The PDK used here is IHP SG13G2 with a modified .lib file: the timing, capacitance and power values were changed, while the .lef, .gds and wire RC files are unchanged. All results below are for the modified .lib, and differ from what the original PDK gives.

[src/rtl/seq_pkg.sv]
// Shared types for the drum step sequencer: transport state encoding and its width.
package seq_pkg;

    localparam int STATE_W = 2;

    typedef enum logic [STATE_W-1:0] {
        ST_IDLE  = 2'd0,
        ST_RUN   = 2'd1,
        ST_PAUSE = 2'd2
    } seq_state_e;

endpackage

[src/rtl/seq_tick_div.sv]
// Step-period divider: counts div_q 0..period_q and strobes tc at the terminal count.
// period_q is reloaded from period_i on load and at every terminal-count wrap.
module seq_tick_div #(
    parameter int TICK_W = 24
) (
    input  logic              clk,
    input  logic              rst,
    input  logic              clear,
    input  logic              load,
    input  logic              hold,
    input  logic [TICK_W-1:0] period_i,
    output logic              tc
);

    logic [TICK_W-1:0] div_q;
    logic [TICK_W-1:0] period_q;

    // Raw compare; the caller qualifies it with hold so a paused counter parked at
    // period_q does not advance the step.
    assign tc = (div_q == period_q);

    always_ff @(posedge clk) begin
        if (rst) begin
            div_q    <= '0;
            period_q <= '0;
        end else if (clear) begin
            div_q <= '0;
            if (load) period_q <= period_i;
        end else if (!hold) begin
            if (tc) begin
                div_q    <= '0;
                period_q <= period_i;
            end else begin
                div_q <= div_q + 1'b1;
            end
        end
    end

endmodule

[src/rtl/step_sequencer.sv]
// Drum step sequencer: TRACKS x STEPS pattern, transport FSM, step counter and
// registered one-cycle trigger outputs driven by the seq_tick_div step clock.
module step_sequencer
    import seq_pkg::*;
#(
    parameter int TRACKS = 4,
    parameter int STEPS  = 16,
    parameter int STEP_W = 4,
    parameter int TRK_W  = 2,
    parameter int TICK_W = 24
) (
    input  logic               clk,
    input  logic               rst,
    input  logic               play_i,
    input  logic               pause_i,
    input  logic               stop_i,
    input  logic [TICK_W-1:0]  period_i,
    input  logic               pat_wr_i,
    input  logic [TRK_W-1:0]   pat_trk_i,
    input  logic [STEP_W-1:0]  pat_step_i,
    input  logic               pat_val_i,
    output logic [TRACKS-1:0]  trig_o,
    output logic [STEP_W-1:0]  step_o,
    output logic               step_tick_o,
    output logic               bar_o,
    output logic [STATE_W-1:0] state_o
);

    localparam logic [TRK_W:0]    TRK_LIM  = (TRK_W + 1)'(TRACKS);
    localparam logic [STEP_W:0]   STEP_LIM = (STEP_W + 1)'(STEPS);
    localparam logic [STEP_W-1:0] STEP_TOP = STEP_W'(STEPS - 1);

    seq_state_e                      state_q, state_d;
    logic [STEP_W-1:0]               step_q, step_d, ev_step;
    logic [TRACKS-1:0][STEPS-1:0]    pat_q;
    logic [TRACKS-1:0]               trig_d;
    logic                            tc, div_hold, div_clr, div_load, fire;
    logic                            wr_ok;

    seq_tick_div #(.TICK_W(TICK_W)) u_div (
        .clk      (clk),
        .rst      (rst),
        .clear    (div_clr),
        .load     (div_load),
        .hold     (div_hold),
        .period_i (period_i),
        .tc       (tc)
    );

    // Transport FSM; stop beats pause beats play within a cycle.
    always_comb begin
        state_d  = state_q;
        step_d   = step_q;
        ev_step  = step_q;
        div_hold = 1'b1;
        div_clr  = 1'b0;
        div_load = 1'b0;
        fire     = 1'b0;
        unique case (state_q)
            ST_IDLE: begin
                if (!stop_i && !pause_i && play_i) begin
                    state_d  = ST_RUN;
                    step_d   = '0;
                    ev_step  = '0;
                    div_clr  = 1'b1;
                    div_load = 1'b1;
                    fire     = 1'b1;
                end
            end
            ST_RUN: begin
                if (stop_i) begin
                    state_d = ST_IDLE;
                    step_d  = '0;
                    div_clr = 1'b1;
                end else if (pause_i) begin
                    state_d = ST_PAUSE;
                end else begin
                    div_hold = 1'b0;
                    if (tc) begin
                        step_d  = (step_q == STEP_TOP) ? '0 : step_q + 1'b1;
                        ev_step = step_d;
                        fire    = 1'b1;
                    end
                end
            end
            ST_PAUSE: begin
                if (stop_i) begin
                    state_d = ST_IDLE;
                    step_d  = '0;
                    div_clr = 1'b1;
                end else if (!pause_i && play_i) begin
                    state_d = ST_RUN;
                end
            end
            default: begin
                state_d = ST_IDLE;
                step_d  = '0;
                div_clr = 1'b1;
            end
        endcase
    end

    // Event reads the pattern as registered, so a same-cycle write is not seen.
    for (genvar t = 0; t < TRACKS; t++) begin : g_trk
        assign trig_d[t] = pat_q[t][ev_step];
    end

    assign wr_ok = pat_wr_i && ({1'b0, pat_trk_i} < TRK_LIM) && ({1'b0, pat_step_i} < STEP_LIM);

    always_ff @(posedge clk) begin
        if (rst) begin
            state_q     <= ST_IDLE;
            step_q      <= '0;
            trig_o      <= '0;
            step_tick_o <= 1'b0;
            bar_o       <= 1'b0;
            pat_q       <= '0;
        end else begin
            state_q     <= state_d;
            step_q      <= step_d;
            step_tick_o <= fire;
            bar_o       <= fire && (ev_step == '0);
            trig_o      <= fire ? trig_d : '0;
            if (wr_ok) pat_q[pat_trk_i][pat_step_i] <= pat_val_i;
        end
    end

    assign step_o  = step_q;
    assign state_o = state_q;

endmodule

[config.mk]
export PLATFORM = ihp-sg13g2
export DESIGN_NAME = step_sequencer
export DESIGN_NICKNAME = d
export VERILOG_FILES = /design/src/rtl/seq_pkg.sv /design/src/rtl/seq_tick_div.sv /design/src/rtl/step_sequencer.sv
export SDC_FILE = /design/constraint.sdc
export NUM_CORES = 1
export LEC_CHECK = 0
export BUFFER_PORTS_ARGS = -buffer_cell sg13g2_buf_2
export CORE_MARGIN = 20
export CORE_UTILIZATION = 45
export DETAILED_ROUTE_END_ITERATION = 8
export LIB_FILES = /design/modified/sg13g2_stdcell_typ_1p20V_25C.lib
export PLACE_DENSITY = 0.73
export SYNTH_ARGS = -nofsm -noshare
export SYNTH_HDL_FRONTEND = slang
export SYNTH_SLANG_ARGS = --single-unit
[constraint.sdc]
create_clock -name clk -period 1.8 [get_ports clk]
set_input_delay 0.09 -clock clk [delete_from_list [all_inputs] [get_ports clk]]
set_output_delay 0.09 -clock clk [all_outputs]
set_load 0.05 [all_outputs]
[ihp-sg13g2_excerpts/config.mk]
# Some lines of ihp-sg13g2/config.mk
# A value set with ?= is a default, which the design's own settings replace.
export DONT_USE_CELLS += \
sg13g2_lgcp_1 \
sg13g2_sighold \
sg13g2_slgcp_1 \
sg13g2_dfrbp_2
export MIN_ROUTING_LAYER    ?= Metal2
export MAX_ROUTING_LAYER    ?= Metal5
[ihp-sg13g2_excerpts/tech.lef]
# Some lines of ihp-sg13g2/lef/sg13g2_tech.lef
LAYER Metal2
  TYPE ROUTING ;
  DIRECTION VERTICAL ;
  PITCH 0.48 ;
  WIDTH 0.20 ;
END Metal2
LAYER Metal3
  TYPE ROUTING ;
  DIRECTION HORIZONTAL ;
  PITCH 0.42 ;
  WIDTH 0.20 ;
END Metal3
LAYER Metal4
  TYPE ROUTING ;
  DIRECTION VERTICAL ;
  PITCH 0.48 ;
  WIDTH 0.20 ;
END Metal4
LAYER Metal5
  TYPE ROUTING ;
  DIRECTION HORIZONTAL ;
  PITCH 0.42 ;
  WIDTH 0.20 ;
END Metal5
# Some lines of ihp-sg13g2/lef/sg13g2_stdcell.lef
SITE CoreSite
  CLASS CORE ;
  SIZE 0.48 BY 3.78 ;
END CoreSite
[ihp-sg13g2_excerpts/setRC.tcl]
# Some lines of ihp-sg13g2/setRC.tcl
# Resistance in kohm and capacitance in pF, per um of wire. Final timing uses extracted values instead.
set_layer_rc -layer Metal2 -resistance 2.53519E-03 -capacitance 1.69121E-04
set_layer_rc -layer Metal3 -resistance 1.54329E-03 -capacitance 1.82832E-04
set_layer_rc -layer Metal4 -resistance 6.31424E-04 -capacitance 1.66454E-04
set_layer_rc -layer Metal5 -resistance 6.84051E-04 -capacitance 8.57431E-05
set_wire_rc -signal -resistance 2.07259E-03 -capacitance 1.73072E-04
set_wire_rc -clock -resistance 2.48603E-03 -capacitance 1.44812E-04
[ihp-sg13g2_excerpts/modified/cells.lib]
/* modified .lib: these are not the original PDK's values */
/* Excerpt of the modified library that the flow read. Cells: for some kinds of gate, the type with
   the most instances after synthesis (run 1). It also covers part of the worst setup path after
   synthesis (run 1). Some of that path's arcs have their delay table, with only the index points
   near the path's slews and loads. Of an arc's conditions, only those that set its delay on the
   path are kept. The other tables are samples, cut to their first index points. Other cells,
   attributes and tables are omitted. */
/* /design/modified/sg13g2_stdcell_typ_1p20V_25C.lib (modified) */
library (sg13g2_stdcell_typ_1p20V_25C) {
  delay_model : table_lookup;
  capacitive_load_unit (1,pf);
  leakage_power_unit : "1pW";
  time_unit : "1ns";
  voltage_unit : "1V";
  nom_voltage : 1.2;
  power_lut_template (POWER_7x7ds1) {
    variable_1 : input_transition_time;
    variable_2 : total_output_net_capacitance;
  }
  lu_table_template (TIMING_DELAY_7x7ds1) {
    variable_1 : input_net_transition;
    variable_2 : total_output_net_capacitance;
  }
  power_lut_template (passive_POWER_7x1ds1) {
    variable_1 : input_transition_time;
  }
  cell (sg13g2_a21oi_1) {
    area : 9.072;
    cell_leakage_power : 89.2921;
    pin (Y) {
      direction : "output";
      function : "!((A1*A2)+B1)";
      timing () {
        related_pin : "A1";
        timing_sense : negative_unate;
        timing_type : combinational;
        cell_rise (TIMING_DELAY_7x7ds1) {
          index_1 ("0.0186, 0.0966");
          index_2 ("0.001, 0.0234");
          values ( \
            "0.0342444, 0.130453", \
            "0.0530329, 0.154148" \
          );
        }
      }
      internal_power () {
        related_pin : "B1";
        rise_power (POWER_7x7ds1) {
          index_1 ("0.0186, 0.0966, 0.174");
          index_2 ("0.001, 0.0234");
          values ( \
            "0.00185202, 0.00222153", \
            "0.00180293, 0.00201601", \
            "0.0019301, 0.00195279" \
          );
        }
      }
    }
    pin (A1) {
      direction : "input";
      capacitance : 0.00382768;
    }
    pin (A2) {
      direction : "input";
      capacitance : 0.00387285;
    }
    pin (B1) {
      direction : "input";
      capacitance : 0.00365543;
    }
  }
  cell (sg13g2_and2_1) {
    area : 9.072;
    cell_leakage_power : 70.1811;
    pin (X) {
      direction : "output";
      function : "(A*B)";
    }
    pin (A) {
      direction : "input";
      capacitance : 0.00254256;
    }
    pin (B) {
      direction : "input";
      capacitance : 0.00253612;
    }
  }
  cell (sg13g2_and4_1) {
    area : 14.5152;
    pin (X) {
      direction : "output";
      function : "(A*B*C*D)";
      timing () {
        related_pin : "D";
        timing_sense : positive_unate;
        timing_type : combinational;
        cell_rise (TIMING_DELAY_7x7ds1) {
          index_1 ("0.0186, 0.0966, 0.174");
          index_2 ("0.001, 0.0234");
          values ( \
            "0.0740246, 0.117933", \
            "0.0888381, 0.132949", \
            "0.0997179, 0.144384" \
          );
        }
      }
    }
    pin (A) {
      direction : "input";
      capacitance : 0.00236977;
    }
    pin (B) {
      direction : "input";
      capacitance : 0.00249579;
    }
    pin (C) {
      direction : "input";
      capacitance : 0.00249119;
    }
    pin (D) {
      direction : "input";
      capacitance : 0.00249915;
    }
  }
  cell (sg13g2_buf_1) {
    area : 7.2576;
    cell_leakage_power : 51.849;
    pin (X) {
      direction : "output";
      function : "A";
    }
    pin (A) {
      direction : "input";
      capacitance : 0.00251236;
    }
  }
  cell (sg13g2_buf_8) {
    area : 23.5872;
    pin (X) {
      direction : "output";
      function : "A";
      timing () {
        related_pin : "A";
        timing_sense : positive_unate;
        timing_type : combinational;
        cell_rise (TIMING_DELAY_7x7ds1) {
          index_1 ("0.0186, 0.0966");
          index_2 ("0.001, 0.1872, 0.312");
          values ( \
            "0.0469311, 0.108117, 0.144966", \
            "0.0786899, 0.140864, 0.177587" \
          );
        }
      }
    }
    pin (A) {
      direction : "input";
      capacitance : 0.00950802;
    }
  }
  cell (sg13g2_dfrbpq_1) {
    area : 48.9888;
    cell_leakage_power : 474.78;
    pin (Q) {
      direction : "output";
      function : "IQ";
      timing () {
        related_pin : "CLK";
        timing_sense : non_unate;
        timing_type : rising_edge;
        cell_fall (TIMING_DELAY_7x7ds1) {
          index_1 ("0.0186, 0.0966, 0.174");
          index_2 ("0.0648, 0.108");
          values ( \
            "0.279799, 0.368701", \
            "0.314992, 0.403754", \
            "0.338426, 0.427185" \
          );
        }
      }
    }
    pin (CLK) {
      direction : "input";
      capacitance : 0.00337901;
      internal_power () {
        rise_power (passive_POWER_7x1ds1) {
          index_1 ("0.0186, 0.0966, 0.174");
          values ( \
            "0.00905838, 0.00874161, 0.00876326" \
          );
        }
      }
    }
    pin (D) {
      direction : "input";
      capacitance : 0.00173194;
    }
    pin (RESET_B) {
      direction : "input";
      capacitance : 0.00620573;
    }
    ff (IQ,IQN) {
      clear : "RESET_B'";
      clocked_on : "CLK";
      next_state : "D";
    }
  }
  cell (sg13g2_inv_1) {
    area : 5.4432;
    cell_leakage_power : 34.0217;
    pin (Y) {
      direction : "output";
      function : "!(A)";
      timing () {
        related_pin : "A";
        timing_sense : negative_unate;
        timing_type : combinational;
        cell_rise (TIMING_DELAY_7x7ds1) {
          index_1 ("0.0186, 0.0966");
          index_2 ("0.001, 0.0234");
          values ( \
            "0.0172743, 0.0713134", \
            "0.0334601, 0.106998" \
          );
        }
      }
    }
    pin (A) {
      direction : "input";
      capacitance : 0.00318287;
    }
  }
  cell (sg13g2_mux2_1) {
    area : 18.144;
    cell_leakage_power : 184.754;
    pin (X) {
      direction : "output";
      function : "(!S*A0)+(S*A1)";
      timing () {
        related_pin : "A0";
        timing_sense : positive_unate;
        timing_type : combinational;
        cell_rise (TIMING_DELAY_7x7ds1) {
          index_1 ("0.0186, 0.0966, 0.174");
          index_2 ("0.001, 0.0234, 0.039");
          values ( \
            "0.0474351, 0.0898365, 0.116489", \
            "0.068758, 0.111359, 0.138069", \
            "0.083268, 0.126405, 0.153201" \
          );
        }
      }
    }
    pin (A0) {
      direction : "input";
      capacitance : 0.00283616;
    }
    pin (A1) {
      direction : "input";
      capacitance : 0.0029423;
    }
    pin (S) {
      direction : "input";
      capacitance : 0.00515132;
    }
  }
  cell (sg13g2_nand3_1) {
    area : 9.072;
    cell_leakage_power : 71.4915;
    pin (Y) {
      direction : "output";
      function : "!(A*B*C)";
    }
    pin (A) {
      direction : "input";
      capacitance : 0.00290857;
    }
    pin (B) {
      direction : "input";
      capacitance : 0.00303958;
    }
    pin (C) {
      direction : "input";
      capacitance : 0.00300896;
    }
  }
  cell (sg13g2_nand4_1) {
    area : 10.8864;
    pin (Y) {
      direction : "output";
      function : "!(A*B*C*D)";
      timing () {
        related_pin : "D";
        timing_sense : negative_unate;
        timing_type : combinational;
        cell_fall (TIMING_DELAY_7x7ds1) {
          index_1 ("0.0186, 0.0966, 0.174");
          index_2 ("0.001, 0.0234, 0.039");
          values ( \
            "0.0597285, 0.187841, 0.276076", \
            "0.0783317, 0.208789, 0.297284", \
            "0.09108, 0.225674, 0.314556" \
          );
        }
      }
    }
    pin (A) {
      direction : "input";
      capacitance : 0.00289974;
    }
    pin (B) {
      direction : "input";
      capacitance : 0.00304044;
    }
    pin (C) {
      direction : "input";
      capacitance : 0.00305936;
    }
    pin (D) {
      direction : "input";
      capacitance : 0.00302933;
    }
  }
  cell (sg13g2_nor2_1) {
    area : 7.2576;
    cell_leakage_power : 59.7049;
    pin (Y) {
      direction : "output";
      function : "!(A+B)";
    }
    pin (A) {
      direction : "input";
      capacitance : 0.00304068;
    }
    pin (B) {
      direction : "input";
      capacitance : 0.00291906;
    }
  }
  cell (sg13g2_nor4_2) {
    area : 21.7728;
    pin (Y) {
      direction : "output";
      function : "!(A+B+C+D)";
      timing () {
        related_pin : "B";
        timing_sense : negative_unate;
        timing_type : combinational;
        cell_rise (TIMING_DELAY_7x7ds1) {
          index_1 ("0.0186, 0.0966");
          index_2 ("0.001, 0.0468");
          values ( \
            "0.0829936, 0.297343", \
            "0.102782, 0.318168" \
          );
        }
      }
    }
    pin (A) {
      direction : "input";
      capacitance : 0.00575888;
    }
    pin (B) {
      direction : "input";
      capacitance : 0.00571716;
    }
    pin (C) {
      direction : "input";
      capacitance : 0.00567206;
    }
    pin (D) {
      direction : "input";
      capacitance : 0.00553397;
    }
  }
  cell (sg13g2_o21ai_1) {
    area : 9.072;
    cell_leakage_power : 77.2504;
    pin (Y) {
      direction : "output";
      function : "!((A1+A2)*B1)";
      timing () {
        related_pin : "A1";
        timing_sense : negative_unate;
        timing_type : combinational;
        cell_rise (TIMING_DELAY_7x7ds1) {
          index_1 ("0.0186, 0.0966, 0.174");
          index_2 ("0.001, 0.0234");
          values ( \
            "0.035426, 0.118522", \
            "0.0505346, 0.135697", \
            "0.0603585, 0.150395" \
          );
        }
      }
      internal_power () {
        related_pin : "B1";
        rise_power (POWER_7x7ds1) {
          index_1 ("0.0186, 0.0966");
          index_2 ("0.001, 0.0234, 0.039");
          values ( \
            "0.00117378, 0.00152972, 0.00152444", \
            "0.00106748, 0.00136613, 0.00139314" \
          );
        }
      }
    }
    pin (A1) {
      direction : "input";
      capacitance : 0.00448416;
    }
    pin (A2) {
      direction : "input";
      capacitance : 0.004443;
    }
    pin (B1) {
      direction : "input";
      capacitance : 0.00426881;
    }
  }
  cell (sg13g2_or2_1) {
    area : 9.072;
    cell_leakage_power : 101.108;
    pin (X) {
      direction : "output";
      function : "(A+B)";
      timing () {
        related_pin : "A";
        timing_sense : positive_unate;
        timing_type : combinational;
        cell_fall (TIMING_DELAY_7x7ds1) {
          index_1 ("0.174, 0.3294");
          index_2 ("0.001, 0.0234, 0.039");
          values ( \
            "0.132613, 0.195066, 0.228859", \
            "0.160272, 0.225902, 0.260201" \
          );
        }
      }
    }
    pin (A) {
      direction : "input";
      capacitance : 0.00266625;
    }
    pin (B) {
      direction : "input";
      capacitance : 0.00248089;
    }
  }
  cell (sg13g2_tiehi) {
    area : 7.2576;
    cell_leakage_power : 32.517;
    pin (L_HI) {
      direction : "output";
      function : "1";
    }
  }
  cell (sg13g2_xnor2_1) {
    area : 14.5152;
    cell_leakage_power : 89.5928;
    pin (Y) {
      direction : "output";
      function : "!(A^B)";
    }
    pin (A) {
      direction : "input";
      capacitance : 0.00618397;
    }
    pin (B) {
      direction : "input";
      capacitance : 0.00559714;
    }
  }
  cell (sg13g2_xor2_1) {
    area : 14.5152;
    pin (X) {
      direction : "output";
      function : "(A^B)";
      timing () {
        related_pin : "B";
        timing_sense : positive_unate;
        timing_type : combinational;
        when : "!A";
        cell_fall (TIMING_DELAY_7x7ds1) {
          index_1 ("0.0186, 0.0966, 0.174");
          index_2 ("0.001, 0.0234, 0.039");
          values ( \
            "0.0663909, 0.116338, 0.145195", \
            "0.091986, 0.143118, 0.172221", \
            "0.109415, 0.161834, 0.191285" \
          );
        }
      }
    }
    pin (A) {
      direction : "input";
      capacitance : 0.0063198;
    }
    pin (B) {
      direction : "input";
      capacitance : 0.00564917;
    }
  }
}
The following results are with the modified .lib, not the original.
======== Use of the excerpt's cells after synthesis (run 1) ========
instances and area
  library cell      count  area (µm²)
  dfrbpq_1          124    6,074.6
  a21oi_1           94     852.8
  o21ai_1           72     653.2
  nand3_1           71     644.1
  nor2_1            63     457.2
  buf_1             53     384.7
  and2_1            45     408.2
  mux2_1            25     453.6
  xnor2_1           24     348.4
  xor2_1            24     348.4
  or2_1             15     136.1
  nand4_1           10     108.9
  and4_1            5      72.6
  inv_1             5      27.2
  nor4_2            2      43.5
  buf_8             1      23.6
  tiehi             1      7.3
  other types (17)  111    1,166.3
  all cells         745    12,210.6

======== Worst setup path after synthesis (run 1), arc by arc ========
Ideal clock, no wire load.
start of the path
  path kind ............................... reg-to-reg
  launch clock arrival .................... 0.0000 ns
arcs
  library cell  arc     edge in and out  slew at the input (ns)  fanout  output load (pF)  arc delay (ns)  output arrival (ns)
  dfrbpq_1      CLK->Q  rise->fall       0.0000                  6       0.0666            0.2752          0.2752
  or2_1         A->X    fall->fall       0.1930                  1       0.0039            0.1442          0.4194
  buf_4         A->X    fall->fall       0.0316                  5       0.0178            0.0675          0.4869
  nor4_2        B->Y    fall->rise       0.0244                  3       0.0108            0.1302          0.6171
  and4_2        D->X    rise->rise       0.1198                  3       0.0114            0.1196          0.7367
  nand4_1       D->Y    rise->fall       0.0310                  3       0.0142            0.1382          0.8749
  nor3_2        B->Y    fall->rise       0.1381                  7       0.0233            0.1575          1.0325
  and4_1        D->X    rise->rise       0.1458                  1       0.0097            0.1130          1.1454
  buf_8         A->X    rise->rise       0.0344                  4       0.0150            0.0580          1.2034
  nand4_1       D->Y    rise->fall       0.0184                  1       0.0056            0.0858          1.2892
  xor2_1        B->X    fall->fall       0.0768                  1       0.0055            0.0956          1.3847
  nor2_2        B->Y    fall->rise       0.0506                  1       0.0017            0.0326          1.4174
end of the path
  arrival ................................. 1.4174 ns
  data required time ...................... 1.6910 ns
  setup slack ............................. 0.2736 ns

The following results are with the modified .lib, not the original.
==> results of run 1 <==
[tightest hold or removal path: cells and delay by family]
family,cells,cell delay (ns)
compound gates,1,0.04
buf+inv,1,0.06
simple gates,3,0.11
[routing by layer]
metal   up-vias  global-route usage [%]  part of all wire (%)  wire (um)
Metal5        -                       0                  0.16         41
Metal4        2                  0.0421                   3.4        865
Metal3      184                    13.9                    47      12000
Metal2     2729                    19.7                    49      12600
Metal1     3090                       -                     -          -
[cell usage in the layout, fill, tap and decap left out, types with 10 or more instances in the layout]
cell and n:
a21oi_1 94, and2_1 45, buf_1 60, buf_16 16
buf_2 49, buf_8 36, dfrbpq_1 124, dlygate4sd3_1 35
mux2_1 25, nand2_1 37, nand2b_1 15, nand3_1 71
nand4_1 10, nor2_1 63, nor2b_1 13, o21ai_1 72
or2_1 15, tiehi 124, xnor2_1 24, xor2_1 24
[worst paths after layout]
path | startpoint | end | slack (ns)
hold reg to reg | pat_q[32]$_SDFFE_PP0P_ | pat_q[32]$_SDFFE_PP0P_ | 0.26
setup / recovery | u_div.div_q[0]$_SDFFE_PP0N_ | trig_o[0]$_SDFF_PP0_ | 0.20
setup reg to reg | u_div.div_q[0]$_SDFFE_PP0N_ | trig_o[0]$_SDFF_PP0_ | 0.20
hold / removal | pat_trk_i[1] | pat_q[47]$_SDFFE_PP0P_ | 0.03
[state kept, by name (all words and copies together) (netlist names)]
signal	count
bar_o	1
u_div.div_q	24
pat_q	64
trig_o	4
u_div.period_q	24
step_tick_o	1
step_o	4
state_o	2
[cells by family (layout without fill, tap and decap cells)]
family / Yosys count / after routing / share of synthesized area (%)
AO/OA/AOI/OAI: 182 / 182 / 13.9
XOR/XNOR: 48 / 48 / 5.71
buffers and inverters: 64 / 205 / 3.98
flip-flops: 124 / 124 / 49.7
multiplexers: 29 / 29 / 4.96
other: 1 / 124 / 0.0594
AND/OR/NAND/NOR: 297 / 297 / 21.6
[layout make-up]
type	count	area [um2]	share of cell area [%]
Clock buffer	49	1500	9.58
Clock inverter	4	21.8	0.139
Inverter	5	27.2	0.173
Multi-Input combinational cell	556	5640	36.0
Sequential cell	124	6070	38.7
Tie cell	124	900	5.73
Timing Repair Buffer	147	1520	9.70
[metrics by stage]
stage               hold slack (ns)  instance area, um2  utilization [%]
floorplan                     0.141               13100                -
CTS                         0.00194               15700             60.2
global placement              0.227               13600             52.2
global route                 0.0281               15700             60.2
finish                       0.0312               15700             60.2
detailed placement            0.225               13600             52.2
[power by group through the flow]
stage	Sequential, uW	Clock (uW)	Combinational, uW
floorplan	3130	0	187
global placement	3130	0	280
detailed placement	3130	0	283
CTS	3110	3900	329
global route	3110	4040	373
finish	3110	3880	341
[timing repair]
item                                   4_1_cts  5_1_grt
hold buffers                                34        1
setup endpoints to repair                    0        0
endpoints found under the hold margin       34        1
==> results.tsv, run 1 <==
stage	metric	value	unit
detailed_routing	postRouteAntennaNets	0	
yosys	ys_seq_area_share	49.7	%
power_and_ir_drop	vdd_drop_max	6.98	mV
setup_path	worst-path-stages	10	
floorplanning	num_rows	42	
power_and_ir_drop	internal-power	5930	uW
sta	drv_fanout	1	
detailed_routing	wl_per_cell	25.3	um
power_and_ir_drop	p_per_area	467	nW/um2
sta	finalCritPeriodShare	88.9	%
floorplanning	dieArea	41900	um2
final_layout	instances_no_fill	1009	
global_route	grt.overflow.total	0	
setup_path	crit_type	flip-flop to flip-flop	
clock_tree	cts.path.max_buffers	3	
setup_path	crit_fanout	8	
floorplanning	ios	49	
setup_path	critical_path_required	2.00	ns
floorplanning	core	26100	um2
global_route	antenna_found_initial	0	
detailed_routing	dr.pass1.iters	4	
hold_path	hold_depth	5	
clock_tree	cts_tree	done	
final_layout	nets	1044	
placed_design	placed_cells	921	
setup_path	arrival	1.80	ns
power_and_ir_drop	p_switching	1400	uW
hold_path	hp-class	input port to flip-flop	
sta	min_period	1.60	ns
global_route	grt_pass1_wl	40000	um
clock_tree	htreeDepth	5	
setup_path	critPathTopFamily	simple AND/OR/NAND/NOR gates	
detailed_routing	num_vias	6005	
yosys	ys.flop_type	dfrbpq_1	
final_layout	diodes	0	
sta	fin_ws	0.201	ns
sta	timing.fmax	625	MHz
yosys	synth_area_leader_cell	dfrbpq_1	
detailed_routing	vias_per_cell	5.95	
clock_tree	cts_setup_buffers	0	
power_and_ir_drop	seqPwrFrac	42.4	%
placed_design	gp_congestion	0.509	
detailed_routing	drtIter0Drc	321	
global_route	grt_max_degree	17	
floorplanning	die_w	205	um
sta	slew_headroom	81.3	%
setup_path	crit_chain	xnor2_1, nand4_1, nor4_2, a21oi_1, a221oi_1, buf_8, mux4_1, or2_1, nand4_1, o21ai_1	
clock_tree	cts_buffers	49	
yosys	synth-seq-cells	124	
outcome	violations	fanout limit	
setup_path	cp_slowest_cell	a221oi_1	
setup_path	end_kind	flip-flop	
placed_design	hpwl	18500	um
sta	fin_skew	0.0127	ns
placed_design	portBuffers	48	
power_and_ir_drop	power	7330	uW
yosys	yosysMostFrequentCell	dfrbpq_1	
final_layout	drive_above_1_share	10.5	%
final_layout	syn_to_final_growth	28.5	%
setup_path	critPathBufInv	1	
sta	rsz0062_at_grt	no	
clock_tree	insertion_delay	0.32	ns
sta	setup_tns	0	ns
power_and_ir_drop	p_clk_share	53.0	%
placed_design	pre_cts_ws	0.200	ns
flow_run	drv_cap	0	
floorplanning	dieHeight	205	um
clock_tree	clkTransAtPathRegs	0.02	ns
yosys	avgSynthCellArea	16.4	um2
sta	final-setup-viol-count	0	
clock_tree	root_buffer	buf_8	
yosys	synthTopCellsByArea	dfrbpq_1 50%, a21oi_1 7.0%, o21ai_1 5.3%	
outcome	outcome	finished, violations left	
setup_path	cp_common_cell	nand4_1	
floorplanning	initial_core_util	46.9	%
yosys	synthDistinctLibCells	34	
yosys	synth_top_area_share	49.7	%
detailed_routing	drt-total-wl	25500	um
global_route	grt_pass1_vias	5982	
final_layout	nFillCells	1343	
setup_path	cp-start-kind	flip-flop	
setup_path	slowest_delay	0.31	ns
sta	worst_slew_pin_slew	0.470	ns
sta	drv_slew	0	
yosys	netlist_area	12200	um2
clock_tree	cts_resized	0	
clock_tree	cts.sinks	124	
power_and_ir_drop	swShare	19.1	%
sta	hold_viol	0	
yosys	synthTopCellsByCount	124 x dfrbpq_1, 94 x a21oi_1, 72 x o21ai_1	
setup_path	ff2ff_path_depth	10	
global_route	grt_use_total	8.24	%
power_and_ir_drop	combPwrFrac	4.7	%
yosys	yosysWarnings	1	
yosys	synth_cells	745	
detailed_routing	post-route-drc-count	0	
power_and_ir_drop	leakage	0.442	uW
floorplanning	nWellTaps	0	
Note: power is estimated with default switching activity, not from simulation.
==> run 2, diff against run 1 <==
--- a/config.mk
+++ b/config.mk
@@ -6,7 +6,7 @@
 export NUM_CORES = 1
 export LEC_CHECK = 0
 export BUFFER_PORTS_ARGS = -buffer_cell sg13g2_buf_2
-export CORE_MARGIN = 20
+export CORE_MARGIN = 25
 export CORE_UTILIZATION = 45
 export DETAILED_ROUTE_END_ITERATION = 8
 export LIB_FILES = /design/modified/sg13g2_stdcell_typ_1p20V_25C.lib
The following results are with the modified .lib, not the original.
==> run 2 against run 1 <==
The run still ends with fanout limit unresolved. Die area increased by 10%. Via count shrank 0.47%. Count of clock-buffer cells in the layout unchanged. Routed wire length rose by 0.86%. Register-to-register slack lost 0.09 ns. Fmax is 5.3% lower. Flip-flop and latch count unchanged.
==> results.tsv, run 2 (same netlist as run 1, synthesis figures left out) <==
stage	metric	value	unit	change
sta	drv_slew	0		unchanged
power_and_ir_drop	swShare	19.2	%	+0.064 points
sta	final-setup-viol-count	0		unchanged
power_and_ir_drop	internal-power	5920	uW	about the same
hold_path	hp-class	input port to flip-flop		
sta	fin_skew	0.00644	ns	-0.00623 ns
setup_path	crit_fanout	7		-1
setup_path	critical_path_required	2.01	ns	about the same
final_layout	final_cell_mix	124 x dfrbpq_1, 124 x tiehi, 94 x a21oi_1		
floorplanning	dieHeight	215	um	+4.9%
power_and_ir_drop	vdd_drop_max	4.21	mV	-40%
final_layout	drive_above_1_share	10.5	%	-0.037 points
final_layout	syn_to_final_growth	27.7	%	
clock_tree	cts.sinks	124		unchanged
sta	min_period	1.69	ns	+0.0894 ns
global_route	grt.overflow.total	0		unchanged
detailed_routing	num_vias	5977		-0.47%
clock_tree	cts_resized	0		unchanged
clock_tree	cts_tree	done		
detailed_routing	drtIter0Drc	329		+2.5%
floorplanning	num_rows	43		+2.4%
detailed_routing	vias_per_cell	5.96		+0.13%
sta	setup_tns	0	ns	unchanged
global_route	grtUsagemetal4	0.00962	%	-0.033 points
placed_design	hpwl	19100	um	+3.1%
flow_run	drv_cap	0		unchanged
setup_path	crit_chain	xnor2_1, nand4_1, nor4_2, and2_1, mux2_1, nand2_1, buf_1, buf_1, and2_1, a21oi_1, nor2_1, dlygate4sd3_1		
global_route	grt_pass1_wl	40600	um	+1.7%
sta	worst_slew_pin_slew	0.426	ns	-0.0434 ns
sta	hold_slack	0.0243	ns	-0.00686 ns
power_and_ir_drop	leakage	0.465	uW	+5.3%
global_route	antenna_found_initial	0		unchanged
sta	drv_fanout	1		unchanged
clock_tree	root_buffer	buf_8		
power_and_ir_drop	seqPwrFrac	42.4	%	about the same
final_layout	largest_register_ff_count	64		unchanged
floorplanning	initial_core_util	45.8	%	-1.1 points
floorplanning	die_w	215	um	+4.9%
global_route	grt_max_degree	17		unchanged
floorplanning	core	26700	um2	+2.4%
power_and_ir_drop	p_clk_share	53.0	%	about the same
clock_tree	cts.path.max_buffers	3		unchanged
setup_path	arrival	1.89	ns	+0.09 ns
clock_tree	cts_setup_buffers	0		unchanged
setup_path	critPathBufInv	3		+2
clock_tree	insertion_delay	0.32	ns	about the same
setup_path	slowest_delay	0.31	ns	about the same
detailed_routing	drt-total-wl	25700	um	+0.86%
setup_path	end_kind	flip-flop		
global_route	grt_pass1_vias	6129		+2.5%
global_route	grt_use_total	7.65	%	-0.59 points
global_route	top_usage_layer	Metal2		
sta	hold_viol	0		unchanged
final_layout	diodes	0		unchanged
power_and_ir_drop	p_per_area	470	nW/um2	+0.65%
detailed_routing	dr.pass1.iters	4		unchanged
placed_design	gp_congestion	0.527		+3.7%
detailed_routing	wl_per_cell	25.6	um	+1.5%
global_route	use_metal3	12.5	%	-1.4 points
global_route	use_metal2	18.7	%	-0.96 points
placed_design	portBuffers	48		unchanged
final_layout	largest-register	pat_q		
sta	finalCritPeriodShare	93.8	%	+5.0 points
final_layout	nFillCells	1403		+4.5%
clock_tree	clkTransAtPathRegs	0.02	ns	about the same
floorplanning	dieArea	46100	um2	+10%
setup_path	cp-start-kind	flip-flop		
sta	timing.fmax	592	MHz	-5.3%
clock_tree	cts_buffers	49		unchanged
outcome	violations	fanout limit		
floorplanning	ios	49		unchanged
detailed_routing	post-route-drc-count	0		unchanged
clock_tree	htreeDepth	5		unchanged
outcome	outcome	finished, violations left		
setup_path	crit_type	flip-flop to flip-flop		
final_layout	largest_registers	pat_q: 64 flops, u_div.div_q: 24 flops, u_div.period_q: 24 flops		
power_and_ir_drop	combPwrFrac	4.6	%	about the same
sta	rsz0062_at_grt	no		
floorplanning	nWellTaps	0		unchanged
setup_path	critPathTopFamily	simple AND/OR/NAND/NOR gates		
sta	slew_headroom	83.0	%	+1.7 points
final_layout	nets	1038		-0.57%
detailed_routing	postRouteAntennaNets	0		unchanged
setup_path	cp_slowest_cell	dlygate4sd3_1		
power_and_ir_drop	p_switching	1410	uW	+0.33%
-- run 2: changes by cell type in the layout (fill, tap and decap cells not counted) --
cell           delta
dlygate4sd3_1     -3
buf_2             +1
buf_8             -2
buf_1             -2
-- run 2: per-layer routing --
layer   vias to the layer above  wire length, um
Metal5                        -                0
Metal4                        0              600
Metal3                      137            11800
Metal2                     2755            13300
Metal1                     3085                -
-- run 2: worst register-to-register path, stage by stage, from the launching register on --
cell           delay (ns)
dfrbpq_1             0.22
xnor2_1              0.10
nand4_1              0.10
nor4_2               0.22
and2_1               0.12
mux2_1               0.07
nand2_1              0.05
buf_1                0.13
buf_1                0.12
and2_1               0.05
a21oi_1              0.05
nor2_1               0.03
dlygate4sd3_1        0.31
-- run 2: power groups by stage --
stage | Sequential [uW] | Combinational [uW] | Clock [uW]
global placement | 3130 | 278 | 0
CTS | 3110 | 325 | 3910
finish | 3110 | 336 | 3890
global route | 3110 | 370 | 4050
floorplan | 3130 | 187 | 0
detailed placement | 3130 | 282 | 0
-- run 2: final cells by class --
class                           count  area [um2]  share of cell area [%]
Sequential cell                   124        6070                    39.0
Multi-Input combinational cell    556        5640                    36.2
Clock buffer                       49        1500                    9.65
Timing Repair Buffer              141        1420                    9.11
Tie cell                          124         900                    5.77
Inverter                            5        27.2                   0.175
Clock inverter                      4        21.8                   0.140
-- run 2: through the flow --
stage          setup WS [ns]  util (%)  std cells  power (uW)  cell area [um2]
2_1_floorplan          0.274         -        868        3310            13100
6_report               0.111      58.4       1003        7330            15600
5_1_grt             0.000939      58.4       1003        7530            15600
4_1_cts                0.122      58.4       1003        7340            15600
3_3_place_gp           0.242      50.8        918        3400            13500
3_5_place_dp           0.192      50.8        918        3410            13500
-- run 2: worst paths after layout --
path	depth (start not counted)	to	startpoint	slack, ns
worst max-delay path	12	u_div.period_q[0]$_SDFFE_PP0P_	u_div.div_q[20]$_SDFFE_PP0N_	0.11
worst min-delay path	4	pat_q[46]$_SDFFE_PP0P_	pat_step_i[2]	0.02
worst max register to register	12	u_div.period_q[0]$_SDFFE_PP0P_	u_div.div_q[20]$_SDFFE_PP0N_	0.11
worst min register to register	2	pat_q[61]$_SDFFE_PP0P_	pat_q[61]$_SDFFE_PP0P_	0.26
-- run 2: repair_timing --
action	in CTS	in global routing
setup endpoints to repair	0	1
hold buffers	32	0
hold endpoints to repair	31	0
==> run 3, diff against run 2 <==
--- a/config.mk
+++ b/config.mk
@@ -7,10 +7,12 @@
 export LEC_CHECK = 0
 export BUFFER_PORTS_ARGS = -buffer_cell sg13g2_buf_2
 export CORE_MARGIN = 25
-export CORE_UTILIZATION = 45
+export CORE_UTILIZATION = 30
 export DETAILED_ROUTE_END_ITERATION = 8
 export LIB_FILES = /design/modified/sg13g2_stdcell_typ_1p20V_25C.lib
-export PLACE_DENSITY = 0.73
+export PLACE_DENSITY = 0.55
 export SYNTH_ARGS = -nofsm -noshare
 export SYNTH_HDL_FRONTEND = slang
+export SYNTH_HIERARCHICAL = 1
 export SYNTH_SLANG_ARGS = --single-unit
+export TNS_END_PERCENT = 100
The following results are with the modified .lib, not the original.
==> run 3 against run 2 <==
The run still ends with fanout limit unresolved. Power up 0.51%. Clock power about the same. Fmax up 1.9%. Clock skew up 0.010 ns. Sequential share of layout area down 1.7 points. Largest cell class is now multi-input gates. Highest routed layer is now Metal5.
==> results.tsv, run 3 <==
stage	metric	value	unit	change
final_layout	finalInstanceArea	16300	um2	+4.6%
sta	fin_skew	0.0165	ns	+0.0101 ns
yosys	synthDistinctLibCells	40		+18%
global_route	grt_use_total	5.54	%	-2.1 points
sta	slew_headroom	86.6	%	+3.6 points
sta	timing.fmax	603	MHz	+1.9%
setup_path	end_kind	flip-flop		
outcome	outcome	finished, violations left		
clock_tree	cts_tree	done		
yosys	ys.flop_type	dfrbpq_1		
clock_tree	cts.path.max_buffers	3		unchanged
floorplanning	nWellTaps	0		unchanged
final_layout	nFillCells	2666		+90%
yosys	synth_top_area_share	46.5	%	-3.2 points
sta	final-setup-viol-count	0		unchanged
clock_tree	cts_buffers	49		unchanged
detailed_routing	wl_per_cell	26.6	um	+3.9%
sta	rsz0062_at_grt	no		
yosys	synthTopCellsByCount	124 x dfrbpq_1, 80 x a21oi_1, 79 x o21ai_1		
global_route	grt.overflow.total	0		unchanged
sta	drv_fanout	1		unchanged
detailed_routing	dr.pass1.iters	4		unchanged
setup_path	r2r_setup_slack	0.14	ns	+0.03 ns
placed_design	gp_congestion	0.469		-11%
final_layout	syn_to_final_growth	24.9	%	
global_route	antenna_found_initial	0		unchanged
final_layout	drive_above_1_share	12.3	%	+1.8 points
final_layout	largest_registers	pat_q: 64 flops, u_div/div_q: 24 flops, u_div/period_q: 24 flops		
floorplanning	num_rows	54		+26%
setup_path	cp-start-kind	flip-flop		
clock_tree	root_buffer	buf_8		
global_route	grt_max_degree	17		unchanged
final_layout	diodes	0		unchanged
yosys	synth_area_leader_cell	dfrbpq_1		
power_and_ir_drop	p_per_area	452	nW/um2	-3.9%
global_route	grt_pass1_wl	42500	um	+4.4%
sta	hold_viol	0		unchanged
placed_design	hpwl	20900	um	+9.6%
yosys	netlist_area	13100	um2	+6.9%
final_layout	seq_area	6070	um2	unchanged
sta	finalCritPeriodShare	92.1	%	-1.7 points
floorplanning	die_w	259	um	+20%
detailed_routing	post-route-drc-count	0		unchanged
sta	drv_slew	0		unchanged
clock_tree	postCtsHoldBufs	38		+19%
yosys	ys_seq_area_share	46.5	%	-3.2 points
detailed_routing	num_vias	6069		+1.5%
clock_tree	htreeDepth	5		unchanged
clock_tree	cts_setup_buffers	0		unchanged
clock_tree	insertion_delay	0.32	ns	about the same
sta	worst_slew_pin_slew	0.335	ns	-0.0912 ns
detailed_routing	dr_wl_metal4	615	um	+2.5%
yosys	yosysWarnings	4		+3
clock_tree	cts_resized	0		unchanged
floorplanning	core	42400	um2	+59%
final_layout	largest_register_ff_count	64		unchanged
yosys	synthTopCellsByArea	dfrbpq_1 47%, mux2_1 8.1%, a21oi_1 5.6%		
yosys	synth_cells	762		+2.3%
detailed_routing	metal3RoutedLength	11800	um	-0.63%
floorplanning	initial_core_util	30.8	%	-15 points
hold_path	hp-class	input port to flip-flop		
floorplanning	ios	49		unchanged
setup_path	arrival	1.87	ns	-0.02 ns
yosys	synth-seq-cells	124		unchanged
setup_path	crit_type	flip-flop to flip-flop		
clock_tree	clkTransAtPathRegs	0.02	ns	about the same
outcome	violations	fanout limit		
placed_design	dpl_cell_area	14200	um2	+4.5%
global_route	grt_pass1_vias	6224		+1.6%
detailed_routing	postRouteAntennaNets	0		unchanged
detailed_routing	drtIter0Drc	301		-8.5%
power_and_ir_drop	vdd_drop_max	9.83	mV	+130%
clock_tree	cts.sinks	124		unchanged
floorplanning	dieArea	66900	um2	+45%
placed_design	portBuffers	48		unchanged
final_layout	final_cell_mix	124 x dfrbpq_1, 124 x tiehi, 80 x a21oi_1		
yosys	avgSynthCellArea	17.1	um2	+4.5%
detailed_routing	drt-total-wl	27400	um	+6.5%
final_layout	multi_input_area	6100	um2	+8.2%
power_and_ir_drop	leakage	0.990	uW	+110%
sta	min_period	1.66	ns	-0.0312 ns
final_layout	largest-register	pat_q		
sta	setup_tns	0	ns	unchanged
detailed_routing	vias_per_cell	5.90		-0.93%
setup_path	critical_path_required	2.01	ns	about the same
yosys	yosysMostFrequentCell	dfrbpq_1		
setup_path	crit_fanout	7		unchanged
final_layout	nets	1063		+2.4%
detailed_routing	wl_metal2	15000	um	+13%
flow_run	drv_cap	0		unchanged
floorplanning	dieHeight	259	um	+20%
[run 3: cell count changes after synthesis, moves of 12 or more]
cell     change
a21oi_1     -14
and2_1      -31
mux2_1      +33
nor2_1      -19
nor2b_1     +28
or2_1       -12
xnor2_1     -17
[run 3: per-layer routing]
metal   GRT usage [%]  share of wire, %  vias up
Metal5              0             0.058        -
Metal4         0.0653               2.2        2
Metal3           8.73                43      121
Metal2           13.9                55     2759
Metal1              -                 -     3187
[run 3: cell type report]
| class | count | share of cell area (%) |
|---|---|---|
| clock buffers | 49 | 9.23 |
| clock inverters | 4 | 0.134 |
| inverters | 7 | 0.234 |
| multi-input cells | 564 | 37.4 |
| flip-flops and latches | 124 | 37.3 |
| tie cells | 124 | 5.52 |
| repair buffers | 156 | 10.2 |
[run 3: logic make-up after synthesis]
kind of cell           synth area share, %
other                                0.111
multiplexers                          9.70
AO/OA/AOI/OAI                         12.3
buffers and inverters                 6.60
flip-flops                            46.5
XOR/XNOR                              4.56
AND/OR/NAND/NOR                       20.2
[run 3: final timing paths]
| path | cells after the start | startpoint | end |
|---|---|---|---|
| setup reg to reg | 13 | u_div/div_q[22]$_SDFFE_PP0N_ | trig_o[3]$_SDFF_PP0_ |
| setup / recovery | 13 | u_div/div_q[22]$_SDFFE_PP0N_ | trig_o[3]$_SDFF_PP0_ |
| hold / removal | 4 | pat_trk_i[0] | pat_q[61]$_SDFFE_PP0P_ |
| hold reg to reg | 2 | pat_q[58]$_SDFFE_PP0P_ | pat_q[58]$_SDFFE_PP0P_ |
[run 3: critical path, cell delays in order (launching register included)]
cell,delay (ns)
dfrbpq_1,0.21
xor2_1,0.10
nor4_1,0.19
nand4_1,0.17
nor2_2,0.08
nor2b_2,0.13
xnor2_1,0.08
o21ai_1,0.08
buf_8,0.09
buf_1,0.12
mux2_1,0.12
mux2_2,0.08
nor2_1,0.06
nor4_2,0.04
[run 3: where the power goes]
group          internal [uW]  switching, uW
registers               3080           9.18
clock network           2710           1190
logic                    139            227
total                   5940           1430
[run 3: metrics by stage]
| step | cells | total power, uW | hold WS, ns | utilization, % | setup slack [ns] |
|---|---|---|---|---|---|
| after floorplan | 884 | 3340 | 0.141 | - | 0.301 |
| after global placement | 937 | 3430 | 0.251 | 33.4 | 0.134 |
| after detailed placement | 937 | 3430 | 0.251 | 33.4 | 0.143 |
| after CTS | 1028 | 7400 | 0.0133 | 38.4 | 0.112 |
| after global routing | 1028 | 7600 | 0.0175 | 38.4 | 0.0132 |
| final | 1028 | 7370 | 0.0414 | 38.4 | 0.143 |
